===== config.mk =====
export PLATFORM = ihp-sg13g2
export DESIGN_NAME = operation_unit
export DESIGN_NICKNAME = d
export VERILOG_FILES = /design/src/rtl/op_pkg.sv /design/src/rtl/result_mem.sv /design/src/rtl/operation_unit.sv
export SDC_FILE = /design/constraint.sdc
export NUM_CORES = 1
export LEC_CHECK = 0
export ABC_AREA = 1
export BUFFER_PORTS_ARGS = -buffer_cell sg13g2_buf_1
export CORE_UTILIZATION = 50
export DETAILED_ROUTE_END_ITERATION = 8
export PLACE_DENSITY = 0.82
export SKIP_CTS_REPAIR_TIMING = 1
export SLEW_MARGIN = 30
export SYNTH_ARGS = -nofsm -noshare
export SYNTH_HDL_FRONTEND = slang
export SYNTH_SLANG_ARGS = --single-unit

===== constraint.sdc =====
create_clock -name clk_i -period 6.2 [get_ports clk_i]
set_input_delay 1.24 -clock clk_i [delete_from_list [all_inputs] [get_ports clk_i]]
set_output_delay 1.24 -clock clk_i [all_outputs]
set_load 0.1 [all_outputs]

===== src/rtl/op_pkg.sv =====
// Shared widths and types for the streaming operand adder.
// Defaults: 32-bit words, 8-deep operand and result memories.
package op_pkg;
  localparam int MEM_WIDTH_D = 32;
  localparam int MEM_DEPTH_D = 8;
  localparam int AW_D        = $clog2(MEM_DEPTH_D);

  typedef logic [AW_D-1:0]        addr_t;
  typedef logic [MEM_WIDTH_D-1:0] word_t;
endpackage


===== src/rtl/result_mem.sv =====
// Write-only result storage, cleared by async reset.
// Ports: clk_i, rst_ni, data_i (word), addr_i (index); array mem readable by benches.
module result_mem
  import op_pkg::*;
#(
  parameter int MEM_WIDTH = MEM_WIDTH_D,
  parameter int MEM_DEPTH = MEM_DEPTH_D,
  localparam int AW = $clog2(MEM_DEPTH)
) (
  input  logic                 clk_i,
  input  logic                 rst_ni,
  input  logic [MEM_WIDTH-1:0] data_i,
  input  logic [AW-1:0]        addr_i
);

  logic [MEM_WIDTH-1:0] mem [0:MEM_DEPTH-1];

  // No enable: the producer keeps the address/data pair coherent.
  always_ff @(posedge clk_i or negedge rst_ni) begin
    if (!rst_ni) begin
      for (int i = 0; i < MEM_DEPTH; i++) mem[i] <= '0;
    end else begin
      mem[addr_i] <= data_i;
    end
  end

endmodule


===== src/rtl/operation_unit.sv =====
// Walks 0..MEM_DEPTH-1 once, adds operand words, stores sums in result_mem.
// Ports: clk_i, rst_ni, operand1/2_i, operand1/2_addr_o, result_addr_o, result_o.
module operation_unit
  import op_pkg::*;
#(
  parameter int MEM_WIDTH = MEM_WIDTH_D,
  parameter int MEM_DEPTH = MEM_DEPTH_D,
  localparam int AW = $clog2(MEM_DEPTH)
) (
  input  logic                 clk_i,
  input  logic                 rst_ni,
  input  logic [MEM_WIDTH-1:0] operand1_i,
  input  logic [MEM_WIDTH-1:0] operand2_i,
  output logic [AW-1:0]        operand1_addr_o,
  output logic [AW-1:0]        operand2_addr_o,
  output logic [AW-1:0]        result_addr_o,
  output logic [MEM_WIDTH-1:0] result_o
);

  localparam logic [AW-1:0] LAST = AW'(MEM_DEPTH - 1);

  logic [AW-1:0]        rd_addr_q, rd_addr_d;
  logic                 done_q, done_d;
  logic [AW-1:0]        res_addr_q;
  logic [MEM_WIDTH-1:0] result_q;

  always_comb begin
    rd_addr_d = rd_addr_q;
    done_d    = done_q;
    if (!done_q) begin
      if (rd_addr_q == LAST) done_d = 1'b1;
      else rd_addr_d = rd_addr_q + AW'(1);
    end
  end

  // Results keep recomputing the last address once done;
  // rewriting the same value is harmless.
  always_ff @(posedge clk_i or negedge rst_ni) begin
    if (!rst_ni) begin
      rd_addr_q  <= '0;
      done_q     <= 1'b0;
      res_addr_q <= '0;
      result_q   <= '0;
    end else begin
      rd_addr_q  <= rd_addr_d;
      done_q     <= done_d;
      res_addr_q <= rd_addr_q;
      result_q   <= operand1_i + operand2_i;
    end
  end

  assign operand1_addr_o = rd_addr_q;
  assign operand2_addr_o = rd_addr_q;
  assign result_addr_o   = res_addr_q;
  assign result_o        = result_q;

  result_mem #(
    .MEM_WIDTH(MEM_WIDTH),
    .MEM_DEPTH(MEM_DEPTH)
  ) u_mem (
    .clk_i (clk_i),
    .rst_ni(rst_ni),
    .data_i(result_q),
    .addr_i(res_addr_q)
  );

endmodule


===== ihp-sg13g2_excerpts/config.mk =====
# Some lines of ihp-sg13g2/config.mk
# A value set with ?= is a default, which the design's own settings replace.
export DONT_USE_CELLS += \
sg13g2_lgcp_1 \
sg13g2_sighold \
sg13g2_slgcp_1 \
sg13g2_dfrbp_2
export MIN_ROUTING_LAYER    ?= Metal2
export MAX_ROUTING_LAYER    ?= Metal5

===== ihp-sg13g2_excerpts/tech.lef =====
# Some lines of ihp-sg13g2/lef/sg13g2_tech.lef
LAYER Metal2
  TYPE ROUTING ;
  DIRECTION VERTICAL ;
  PITCH 0.48 ;
  WIDTH 0.20 ;
END Metal2
LAYER Metal3
  TYPE ROUTING ;
  DIRECTION HORIZONTAL ;
  PITCH 0.42 ;
  WIDTH 0.20 ;
END Metal3
LAYER Metal4
  TYPE ROUTING ;
  DIRECTION VERTICAL ;
  PITCH 0.48 ;
  WIDTH 0.20 ;
END Metal4
LAYER Metal5
  TYPE ROUTING ;
  DIRECTION HORIZONTAL ;
  PITCH 0.42 ;
  WIDTH 0.20 ;
END Metal5
# Some lines of ihp-sg13g2/lef/sg13g2_stdcell.lef
SITE CoreSite
  CLASS CORE ;
  SIZE 0.48 BY 3.78 ;
END CoreSite

===== ihp-sg13g2_excerpts/setRC.tcl =====
# Some lines of ihp-sg13g2/setRC.tcl
# Resistance in kohm and capacitance in pF, per um of wire. Final timing uses extracted values instead.
set_layer_rc -layer Metal2 -resistance 2.53519E-03 -capacitance 1.69121E-04
set_layer_rc -layer Metal3 -resistance 1.54329E-03 -capacitance 1.82832E-04
set_layer_rc -layer Metal4 -resistance 6.31424E-04 -capacitance 1.66454E-04
set_layer_rc -layer Metal5 -resistance 6.84051E-04 -capacitance 8.57431E-05
set_wire_rc -signal -resistance 2.07259E-03 -capacitance 1.73072E-04
set_wire_rc -clock -resistance 2.48603E-03 -capacitance 1.44812E-04

===== ihp-sg13g2_excerpts/cells.lib =====
/* Excerpt of the cell library that the flow read, with its values unchanged. Cells: for some kinds
   of gate, the type with the most total area after synthesis of the first run. It also covers part
   of the worst setup path after layout of the first run. Delay tables are given for some arcs of
   that path, cut to the rows and columns near its slews and loads. Further tables are examples,
   with their first few index points only. Everything else is left out. */
/* ihp-sg13g2/lib/sg13g2_stdcell_typ_1p20V_25C.lib */
library (sg13g2_stdcell_typ_1p20V_25C) {
  delay_model : table_lookup;
  capacitive_load_unit (1,pf);
  leakage_power_unit : "1pW";
  time_unit : "1ns";
  voltage_unit : "1V";
  nom_temperature : 25;
  nom_voltage : 1.2;
  operating_conditions (sg13g2_stdcell_typ_1p20V_25C) {
    process : 1;
    temperature : 25;
    voltage : 1.2;
  }
  lu_table_template (TIMING_DELAY_7x7ds1) {
    variable_1 : input_net_transition;
    variable_2 : total_output_net_capacitance;
  }
  power_lut_template (passive_POWER_7x1ds1) {
    variable_1 : input_transition_time;
  }
  cell (sg13g2_buf_1) {
    area : 7.2576;
    pin (X) {
      direction : "output";
      function : "A";
      max_capacitance : 0.3;
      timing () {
        related_pin : "A";
        timing_sense : positive_unate;
        timing_type : combinational;
        cell_rise (TIMING_DELAY_7x7ds1) {
          index_1 ("0.0186, 0.0966");
          index_2 ("0.001, 0.0234");
          values ( \
            "0.0497009, 0.115315", \
            "0.0829743, 0.149228" \
          );
        }
      }
    }
    pin (A) {
      direction : "input";
      capacitance : 0.00226339;
    }
  }
  cell (sg13g2_dfrbpq_1) {
    area : 48.9888;
    cell_leakage_power : 510.516;
    pin (Q) {
      direction : "output";
      function : "IQ";
      max_capacitance : 0.3;
    }
    pin (CLK) {
      direction : "input";
      capacitance : 0.00276968;
      internal_power () {
        rise_power (passive_POWER_7x1ds1) {
          index_1 ("0.0186, 0.0966, 0.174");
          values ( \
            "0.0110468, 0.0106605, 0.0106869" \
          );
        }
      }
    }
    pin (D) {
      direction : "input";
      capacitance : 0.00141962;
    }
    pin (RESET_B) {
      direction : "input";
      capacitance : 0.00508666;
    }
    ff (IQ,IQN) {
      clear : "RESET_B'";
      clocked_on : "CLK";
      next_state : "D";
    }
  }
  cell (sg13g2_nand2_1) {
    area : 7.2576;
    cell_leakage_power : 81.2456;
    pin (Y) {
      direction : "output";
      function : "!(A*B)";
      max_capacitance : 0.3;
    }
    pin (A) {
      direction : "input";
      capacitance : 0.00288593;
    }
    pin (B) {
      direction : "input";
      capacitance : 0.00297812;
    }
  }
  cell (sg13g2_nand2_2) {
    area : 10.8864;
    pin (Y) {
      direction : "output";
      function : "!(A*B)";
      max_capacitance : 0.6;
      timing () {
        related_pin : "A";
        timing_sense : negative_unate;
        timing_type : combinational;
        cell_rise (TIMING_DELAY_7x7ds1) {
          index_1 ("0.0186, 0.0966");
          index_2 ("0.001, 0.0468");
          values ( \
            "0.0204448, 0.0866931", \
            "0.0389719, 0.129352" \
          );
        }
      }
    }
    pin (A) {
      direction : "input";
      capacitance : 0.00559162;
    }
    pin (B) {
      direction : "input";
      capacitance : 0.00571313;
    }
  }
  cell (sg13g2_nand3_1) {
    area : 9.072;
    pin (Y) {
      direction : "output";
      function : "!(A*B*C)";
      max_capacitance : 0.3;
      timing () {
        related_pin : "A";
        timing_sense : negative_unate;
        timing_type : combinational;
        cell_fall (TIMING_DELAY_7x7ds1) {
          index_1 ("0.0186, 0.0966, 0.174");
          index_2 ("0.001, 0.0234, 0.039");
          values ( \
            "0.0439296, 0.180243, 0.273306", \
            "0.0694206, 0.217081, 0.310674", \
            "0.0856332, 0.252329, 0.347774" \
          );
        }
      }
    }
    pin (A) {
      direction : "input";
      capacitance : 0.00287977;
    }
    pin (B) {
      direction : "input";
      capacitance : 0.00300949;
    }
    pin (C) {
      direction : "input";
      capacitance : 0.00297917;
    }
  }
  cell (sg13g2_nor2_1) {
    area : 7.2576;
    cell_leakage_power : 82.9235;
    pin (Y) {
      direction : "output";
      function : "!(A+B)";
      max_capacitance : 0.3;
    }
    pin (A) {
      direction : "input";
      capacitance : 0.00304068;
    }
    pin (B) {
      direction : "input";
      capacitance : 0.00291906;
    }
  }
  cell (sg13g2_o21ai_1) {
    area : 9.072;
    pin (Y) {
      direction : "output";
      function : "!((A1+A2)*B1)";
      max_capacitance : 0.3;
      timing () {
        related_pin : "A1";
        timing_sense : negative_unate;
        timing_type : combinational;
        cell_rise (TIMING_DELAY_7x7ds1) {
          index_1 ("0.0186, 0.0966");
          index_2 ("0.001, 0.0234");
          values ( \
            "0.0668415, 0.223627", \
            "0.0953483, 0.256032" \
          );
        }
      }
    }
    pin (A1) {
      direction : "input";
      capacitance : 0.00337155;
    }
    pin (A2) {
      direction : "input";
      capacitance : 0.0033406;
    }
    pin (B1) {
      direction : "input";
      capacitance : 0.00320963;
    }
  }
  cell (sg13g2_xnor2_1) {
    area : 14.5152;
    cell_leakage_power : 194.767;
    pin (Y) {
      direction : "output";
      function : "!(A^B)";
      max_capacitance : 0.3;
    }
    pin (A) {
      direction : "input";
      capacitance : 0.00562179;
    }
    pin (B) {
      direction : "input";
      capacitance : 0.00508831;
    }
  }
}

[Yosys cells after proc, flatten, opt, wreduce, memory -nomap -nowiden]
Cells that the tools add are included.
Cells by class
  reduce and logical (&&, ||, !) cells: 1
  bitwise operators: 2
  add/subtract/negate cells: 2
  equal/unequal tests: 1
  shift operators: 0
  order comparisons: 0
  multiply operators: 0
  divide/modulo/power cells: 0
  mux-type cells: 2
Operators by type and width (number)
  adder 32 bit: 1
  adder 3 x 1 -> 3 bit (second input constant): 1
  equality test 3 bit (second input constant): 1
  2-to-1 mux 1 bit: 2
  NOT 1 bit: 2
  AND reduction 2 bit: 1
Storage, ports and cells
  ROM bits: 0
  bits in latches: 0
  output and inout port bits: 41
  bits in writable memories: 0
  memories kept: 0
  register bits: 39
  input port bits: 66
  logic and storage cells: 12

[Depth between registers and ports, before layout]
Gate-level depths: netlist of the first run.
  word-level depth: 3
  depth in mapped cells: 34
  mapped depth without buffers: 34

[Worst setup path after synthesis of the first run]
No wires, ideal clock.
  path type: input port to flip-flop
  from: input port operand2_i[0]
  to: register result_q[31] (netlist: result_o[31])
  arrival time: 2.899 ns
  data required time: 6.082 ns
  buffers on the path: 0
  setup time: 0.118 ns
  cell stages on the path: 34
  slack: 3.183 ns
  cells stage by stage: nand2_2 > o21ai_1 > nand2_2 > nand3_1 > nand3_1 > nand2_2 > nand2_2 > nand2_2 > nand2_2 > nand2_2 > nand2_2 > nand2_2 > nand2_2 > nand2_2 > nand2_2 > nand2_2 > nand2_2 > nand2_2 > nand2_2 > nand2_2 > nand2_2 > nand2_2 > nand2_2 > nand2_2 > nand2_2 > nand2_2 > nand2_2 > nand2_2 > nand2_2 > nand2_2 > nand3_1 > nand2_1 > nand2_1 > nand2_1
On the way
  word-level cells in the longest chain between the ends: 1
RTL lines
  from (decl): line operation_unit.sv:13  | input logic [MEM_WIDTH-1:0] operand2_i,
  adder 32 bit: line operation_unit.sv:48  | result_q <= operand1_i + operand2_i;
  to (signal assigned): line operation_unit.sv:48
  to (decl): line operation_unit.sv:25  | logic [MEM_WIDTH-1:0] result_q;
No other way between the ends.
A chain may end at the register's enable or synchronous reset.

[Worst setup path in the final report of the first run]
Same ends and word-level chain as after synthesis.

[Cells and area after synthesis of the first run, for the excerpt's cell types]
Cells by type
  dfrbpq_1: number 39, total area 1910.6 um^2
  nand2_1: number 57, total area 413.7 um^2
  nand2_2: number 28, total area 304.8 um^2
  nor2_1: number 40, total area 290.3 um^2
  xnor2_1: number 20, total area 290.3 um^2
  nand3_1: number 20, total area 181.4 um^2
  o21ai_1: number 6, total area 54.4 um^2
  buf_1: number 3, total area 21.8 um^2
  types not in the excerpt (11): number 87, total area 753.0 um^2
  total: number 300, total area 4220.3 um^2

[Slew, load and delay along the final worst setup path of the first run]
With extracted wires. A load is pins plus wire; the timer also models wire resistance, so a delay can differ from the table's value at that load.
Start of the path
  path type: input port to flip-flop
  input arrival: 1.2400 ns
Arc by arc
  buf_1: pins A -> X, edge in and out rise -> rise, input wire delay 0.0000 ns, slew at the input 0.0001 ns, fanout 2, load 0.0172 pF, arc delay 0.0890 ns, output arrival 1.3291 ns
  nand2_2: pins B -> Y, edge in and out rise -> fall, input wire delay 0.0003 ns, slew at the input 0.0773 ns, fanout 2, load 0.0119 pF, arc delay 0.0774 ns, output arrival 1.4067 ns
  o21ai_1: pins A1 -> Y, edge in and out fall -> rise, input wire delay 0.0001 ns, slew at the input 0.0537 ns, fanout 2, load 0.0122 pF, arc delay 0.1587 ns, output arrival 1.5656 ns
  nand2_2: pins A -> Y, edge in and out rise -> fall, input wire delay 0.0001 ns, slew at the input 0.1507 ns, fanout 2, load 0.0075 pF, arc delay 0.0766 ns, output arrival 1.6422 ns
  nand3_1: pins A -> Y, edge in and out fall -> rise, input wire delay 0.0001 ns, slew at the input 0.0553 ns, fanout 2, load 0.0074 pF, arc delay 0.0576 ns, output arrival 1.6999 ns
  nand3_1: pins A -> Y, edge in and out rise -> fall, input wire delay 0.0000 ns, slew at the input 0.0586 ns, fanout 1, load 0.0059 pF, arc delay 0.0881 ns, output arrival 1.7880 ns
  nand2_2: pins A -> Y, edge in and out fall -> rise, input wire delay 0.0000 ns, slew at the input 0.0760 ns, fanout 2, load 0.0124 pF, arc delay 0.0550 ns, output arrival 1.8430 ns
  nand2_2: pins A -> Y, edge in and out rise -> fall, input wire delay 0.0001 ns, slew at the input 0.0440 ns, fanout 1, load 0.0062 pF, arc delay 0.0466 ns, output arrival 1.8898 ns
  nand2_2: pins A -> Y, edge in and out fall -> rise, input wire delay 0.0000 ns, slew at the input 0.0369 ns, fanout 2, load 0.0135 pF, arc delay 0.0444 ns, output arrival 1.9342 ns
  nand2_2: pins A -> Y, edge in and out rise -> fall, input wire delay 0.0001 ns, slew at the input 0.0422 ns, fanout 1, load 0.0062 pF, arc delay 0.0462 ns, output arrival 1.9805 ns
  nand2_2: pins A -> Y, edge in and out fall -> rise, input wire delay 0.0001 ns, slew at the input 0.0365 ns, fanout 2, load 0.0138 pF, arc delay 0.0447 ns, output arrival 2.0252 ns
  nand2_2: pins A -> Y, edge in and out rise -> fall, input wire delay 0.0002 ns, slew at the input 0.0425 ns, fanout 1, load 0.0062 pF, arc delay 0.0462 ns, output arrival 2.0717 ns
  (+11 left out)
  nand2_2: pins A -> Y, edge in and out rise -> fall, input wire delay 0.0001 ns, slew at the input 0.0460 ns, fanout 2, load 0.0106 pF, arc delay 0.0576 ns, output arrival 2.6440 ns
  nand2_2: pins A -> Y, edge in and out fall -> rise, input wire delay 0.0001 ns, slew at the input 0.0478 ns, fanout 2, load 0.0139 pF, arc delay 0.0485 ns, output arrival 2.6925 ns
  nand2_2: pins A -> Y, edge in and out rise -> fall, input wire delay 0.0002 ns, slew at the input 0.0499 ns, fanout 1, load 0.0062 pF, arc delay 0.0486 ns, output arrival 2.7413 ns
  nand2_2: pins A -> Y, edge in and out fall -> rise, input wire delay 0.0000 ns, slew at the input 0.0365 ns, fanout 2, load 0.0129 pF, arc delay 0.0432 ns, output arrival 2.7846 ns
  nand2_2: pins A -> Y, edge in and out rise -> fall, input wire delay 0.0002 ns, slew at the input 0.0407 ns, fanout 2, load 0.0108 pF, arc delay 0.0564 ns, output arrival 2.8412 ns
  nand2_2: pins A -> Y, edge in and out fall -> rise, input wire delay 0.0001 ns, slew at the input 0.0477 ns, fanout 2, load 0.0132 pF, arc delay 0.0473 ns, output arrival 2.8886 ns
  nand2_2: pins A -> Y, edge in and out rise -> fall, input wire delay 0.0001 ns, slew at the input 0.0488 ns, fanout 1, load 0.0062 pF, arc delay 0.0483 ns, output arrival 2.9370 ns
  nand2_2: pins A -> Y, edge in and out fall -> rise, input wire delay 0.0001 ns, slew at the input 0.0363 ns, fanout 2, load 0.0116 pF, arc delay 0.0411 ns, output arrival 2.9781 ns
  nand3_1: pins A -> Y, edge in and out rise -> fall, input wire delay 0.0001 ns, slew at the input 0.0379 ns, fanout 2, load 0.0067 pF, arc delay 0.0858 ns, output arrival 3.0640 ns
  nand2_1: pins A -> Y, edge in and out fall -> rise, input wire delay 0.0000 ns, slew at the input 0.0791 ns, fanout 1, load 0.0050 pF, arc delay 0.0536 ns, output arrival 3.1176 ns
  nand2_1: pins A -> Y, edge in and out rise -> fall, input wire delay 0.0000 ns, slew at the input 0.0414 ns, fanout 1, load 0.0043 pF, arc delay 0.0516 ns, output arrival 3.1693 ns
  nand2_1: pins A -> Y, edge in and out fall -> rise, input wire delay 0.0000 ns, slew at the input 0.0444 ns, fanout 1, load 0.0018 pF, arc delay 0.0323 ns, output arrival 3.2017 ns
End of the path
  arrival time: 3.2017 ns
  data required time: 6.3037 ns
  slack: 3.1020 ns

==> metrics.txt, run 1 <==
clk_skew 0.0006574 ns; Final Non-Filler Cells about 420; Yosys cell types 19; root buf cell buf_4; static leakage ~200 nW; CTS buffer count 9; status finished clean; sequential share of power a little over half; Clk pin slew, worst setup/hold paths approximately 0.040 ns; Final Max Slew Viols 0; fin nets approximately 490; flip-flop and latch count after synthesis 39; sw frac 33.22%; Cells after Synth 300; DRC 0; share of layout cells above drive strength 1 10.05%; Metal3 WL 2891 um; Detail Route Metal4 WL 67 um; initial drt markers 77; clk sink count 39; slew of the pin with the lowest slew margin 0.4436 ns; RSZ-0062 raised after global routing false; IO Count around 110; PwrDens 137.8 nW/um^2; crit-path max cell delay about 0.16 ns; slowest cell on the critical path o21ai_1; Clock Latency Late Sink 0.22 ns; drt wl/cell between 15 and 20 um; maxcap violations 0; Slew HR 82.31%; Mapped Area around 4200 sq um; first-pass detailed-route iteration total 4; routed vias/inst 5.014; CP endpoint kind flop; Die ar. around 16000 sq um; CTS Buffer Depth 2; Fmax around 0.32 GHz; Setup CP Type in -> reg; Metal2 wire length between 4000 and 5000 um; Congestion Overflow GR 0; Design Power around 0.71 mW; Place WS between 2 and 3 ns; n_diodes 0; GPL Wtd Cong ~0.5; Logic pwr share around a third; Total GRT Usage between 6 and 7%; VDD IR-drop max approximately 1.4 mV; Top cell by count, worst path nand2_2; antenna violations before repair 0; commonest non-fill, non-tap cell in the layout buf_1; final worst slack between 3 and 4 ns; CP arrival around 3.2 ns; Final Setup Violations 0; DR vias around 2100; Core Box Area about 7900 sq um; Synth-to-Final Area Change 21.80%; FP Rows 23; CP startpoint kind primary input; Final Hold Fails 0; Worst Path Max Fanout 3; largest net degree at the start of global routing 9; Routed Antenna Nets 0; Clk network pwr share 15.0%; htree depth 3; vias in the first global route 2064; pins over their fanout limit 0; HPWL after DPL ~7000 um; Starting Density 53.23%; Synth Warn # 1; placed insts between 400 and 500; Hold WS approximately 0.25 ns; Internal Power around 0.47 mW; syn avg cell area 14.07 sq um; Hold Crit Class reg -> reg; Die Width roughly 130 um; P_sw approximately 0.24 mW; TritonCTS clock tree built; period utilization 49.97%; Worst Path Required 6.30 ns; final WL between 7000 and 8000 um; die height 126.9 um; fin crit period a little over 3 ns; sequential share of the synthesized area about 45%; global-route wire length before repair about 12000 um; Port Buffers around 110; commonest non-fill, non-tap cells in the layout buf_1 (111), nand2_1 (57), nor2_1 (40); TNS Setup 0 ns; post-synth net total between 300 and 400; Tapcells 0
## through the flow
stage / util [%] / area (sq um)
after floorplan: - / 4220
after global placement: 63.11 / 5004
after detailed placement: 63.11 / 5004
after CTS: 64.83 / 5140
after global routing: 64.83 / 5140
final: 64.83 / 5140
## cell usage after synthesis (all sizes together)
master	instances	area, sq um
nor3	2	18.14
xor2	9	130.6
or2	14	132.5
nand2	85	718.5
nand2b	3	32.66
inv	27	147.0
nor2	41	301.2
nand3	20	181.4
o21ai	6	54.43
buf	3	21.77
xnor2	20	290.3
nor2b	16	145.2
and2	1	9.072
dfrbpq	39	1911
a21oi	14	127.0
## final timing paths
check	startpoint	to	slack (ns)	depth (start not counted)
max in group asynchronous	rst_ni	result_o[12]	4.37	3
worst max register to register	operand1_addr_o[0]	operand1_addr_o[0]	5.45	3
worst max-delay path	operand2_i[0]	result_o[31]	3.10	35
min in group asynchronous	rst_ni	result_o[5]	1.29	1
worst min register to register	operand1_addr_o[2]	result_addr_o[2]	0.25	0
worst min-delay path	operand1_addr_o[2]	result_addr_o[2]	0.25	0
## critical path: cells and delay by family
kind            cells  cell delay, ns
buf+inv             1            0.09
compound gates      1            0.16
simple gates       33            1.72
## layer usage
metal	share of wire [%]	track usage (%)	vias up
Metal1	-	-	1196
Metal2	63	19.12	877
Metal3	36	9.403	23
Metal4	0.85	0	0
Metal5	0	0	-
## power groups by stage
stage / Clock (mW) / Combinational, mW / Sequential, mW
2_1_floorplan: 0 / 0.0559 / 0.505
3_3_place_gp: 0 / 0.223 / 0.380
3_5_place_dp: 0 / 0.226 / 0.381
4_1_cts: 0.110 / 0.227 / 0.378
5_1_grt: 0.120 / 0.238 / 0.379
6_report: 0.107 / 0.225 / 0.377
## registers in the layout (all words and copies together) (netlist names)
| name | count |
|---|---|
| result_o | 32 |
| operand1_addr_o | 3 |
| result_addr_o | 3 |
| done_q | 1 |
## cell families after synthesis
logic type,count (synthesis),synth area share (%)
flip-flops,39,45.27
XOR/XNOR,29,9.974
buffers and inverters,30,3.998
AO/OA/AOI/OAI,20,4.299
AND/OR/NAND/NOR,182,36.46
## layout make-up
| type | count | area, sq um |
|---|---|---|
| fill | 421 | 2789 |
| multi-input combinational | 231 | 2141 |
| sequential | 39 | 1911 |
| timing repair buffer | 111 | 805.6 |
| inverter | 27 | 147.0 |
| clock buffer | 9 | 130.6 |
| clock inverter | 1 | 5.443 |
Power figures use the tool's default switching activity.
==> run 2, diff against run 1 <==
- CORE_UTILIZATION: 50 -> 45
- PLACE_DENSITY: 0.82 -> 0.78
- clock period: 6.2 -> 2.8 ns (I/O delays scaled with it)
==> metrics.txt, run 2 (same netlist as run 1, synthesis figures left out) <==
status finished clean; Clock Latency Late Sink 0.22 ns (about the same); Metal2 wire length 4933 um (-0.66%); Final Setup Violations 0 (unchanged); clk_skew 0.001415 ns (+0.0007577 ns); TritonCTS clock tree built; final WL 7876 um (-0.63%); Critical R2R Capture operand1_addr_o[0]; Hold Path Cell Cnt 0 (unchanged); initial drt markers 98 (+27%); share of layout cells above drive strength 1 10.05% (unchanged); Tapcells 0 (unchanged); pins over their fanout limit 0 (unchanged); Design Power 1.565 mW (+120%); Hold WS 0.2414 ns (-0.004859 ns); Post-DP Area 5004 sq um (unchanged); Die Width 131.8 um (+3.9%); vias in the first global route 2056 (-0.39%); crit-path max cell delay 0.17 ns (about the same); r2r startpoint operand1_addr_o[0]; commonest non-fill, non-tap cell in the layout buf_1; static leakage 269.0 nW (+36%); DRC 0 (unchanged); Port Buffers 106 (unchanged); FP Rows 25 (+8.7%); CP arrival 2.52 ns (-0.68 ns); htree depth 3 (unchanged); Congestion Overflow GR 0 (unchanged); Routed Antenna Nets 0 (unchanged); final worst slack 0.3843 ns (-2.718 ns); CP endpoint kind flop; Setup CP Type in -> reg; grt Metal3 use 8.537% (-0.87 points); drt wl/cell 18.84 um (-0.63%); TNS Setup 0 ns (unchanged); slowest cell on the critical path o21ai_1; gr busiest metal Metal2; HPWL after DPL 6871 um (-1.9%); IO Count 107 (unchanged); global-route wire length before repair 12210 um (-0.17%); CTS buffer count 9 (unchanged); worst setup path startpoint operand2_i[0]; Metal2 Track Usage GR 18.05% (-1.1 points); GPL Wtd Cong 0.5093 (+2.5%); Worst Path Max Fanout 3 (unchanged); slew of the pin with the lowest slew margin 0.4506 ns (+0.007055 ns); Hold Crit Start operand1_addr_o[1]; Hold Crit Class reg -> reg; Core Box Area 9117 sq um (+15%); Final Non-Filler Cells 418 (unchanged); Final Hold Fails 0 (unchanged); fin nets 485 (unchanged); R2R setup slack 2.06 ns (-3.39 ns); worst-case reg-to-reg path depth 3 (unchanged); CP startpoint kind primary input; n_diodes 0 (unchanged); commonest non-fill, non-tap cells in the layout buf_1 (111), nand2_1 (57), nor2_1 (40); utilization after layout 56.38% (-8.5 points); Final Instance Area 5140 sq um (unchanged); Slew HR 82.03% (-0.28 points); RSZ-0062 raised after global routing false; Metal4 usage 0% (unchanged); Largest register FFs 32 (unchanged); root buf cell buf_4; Total GRT Usage 6.338% (-0.49 points); VDD IR-drop max 2.032 mV (+48%); placed insts 408 (unchanged); Starting Density 46.29% (-6.9 points); Synth-to-Final Area Change 21.80% (unchanged); Die ar. 17380 sq um (+8.0%); clk sink count 39 (unchanged); fin crit period 2.416 ns; first-pass detailed-route iteration total 4 (unchanged); Metal3 WL 2866 um (-0.86%); largest net degree at the start of global routing 9 (unchanged); Place WS 0.1681 ns (-2.705 ns); maxcap violations 0 (unchanged); CTS Buffer Depth 2 (unchanged); Final Max Slew Viols 0 (unchanged); Top cell by count, worst path nand2_2; Detail Route Metal4 WL 72 um (+7.5%); period utilization ~86%; die height 131.8 um (+3.9%); Worst Path Required 2.90 ns (-3.40 ns); DR vias 2053 (-2.1%); antenna violations before repair 0 (unchanged); hold worst-path end result_addr_o[1]; PwrDens 304.5 nW/um^2 (+120%); routed vias/inst 4.911 (-2.1%); Fmax ~0.41 GHz; Clk pin slew, worst setup/hold paths 0.04 ns (about the same)
==> run 2: cell counts in the layout (fill, tap and decap cells not counted) <==
Identical to the previous run, type by type.
==> run 2: how the worst max path moves through the flow <==
| stage | slack [ns] | cells past startpoint | end |
|---|---|---|---|
| floorplan | 0.46 | 34 | result_o[31] |
| global placement | 0.24 | 35 | result_o[31] |
| detailed placement | 0.17 | 35 | result_o[31] |
| CTS | 0.37 | 35 | result_o[31] |
| global route | 0.18 | 35 | result_o[31] |
| finish | 0.38 | 35 | result_o[31] |
==> run 2: routing by layer <==
metal / up-vias / part of all wire, %
Metal5: - / 0.038
Metal1: 1193 / -
Metal2: 838 / 63
Metal4: 2 / 0.91
Metal3: 20 / 36
==> run 2: power by group <==
| part | switching [mW] | total, mW | internal (mW) |
|---|---|---|---|
| Sequential | 0.0101 | 0.835 | 0.825 |
| Clock | 0.116 | 0.235 | 0.119 |
| Combinational | 0.392 | 0.496 | 0.104 |
| Total | 0.518 | 1.57 | 1.05 |
==> run 2: worst max-delay path: cells and delay by family <==
kind,cells,cell delay (ns)
buffers and inverters,1,0.09
AO/OA/AOI/OAI,1,0.17
AND/OR/NAND/NOR,33,1.69
==> run 2: area by class of cell <==
type / count / area (sq um)
clock buffer: 9 / 130.6
sequential: 39 / 1911
timing repair buffer: 111 / 805.6
inverter: 27 / 147.0
fill: 543 / 3977
clock inverter: 1 / 5.443
multi-input combinational: 231 / 2141
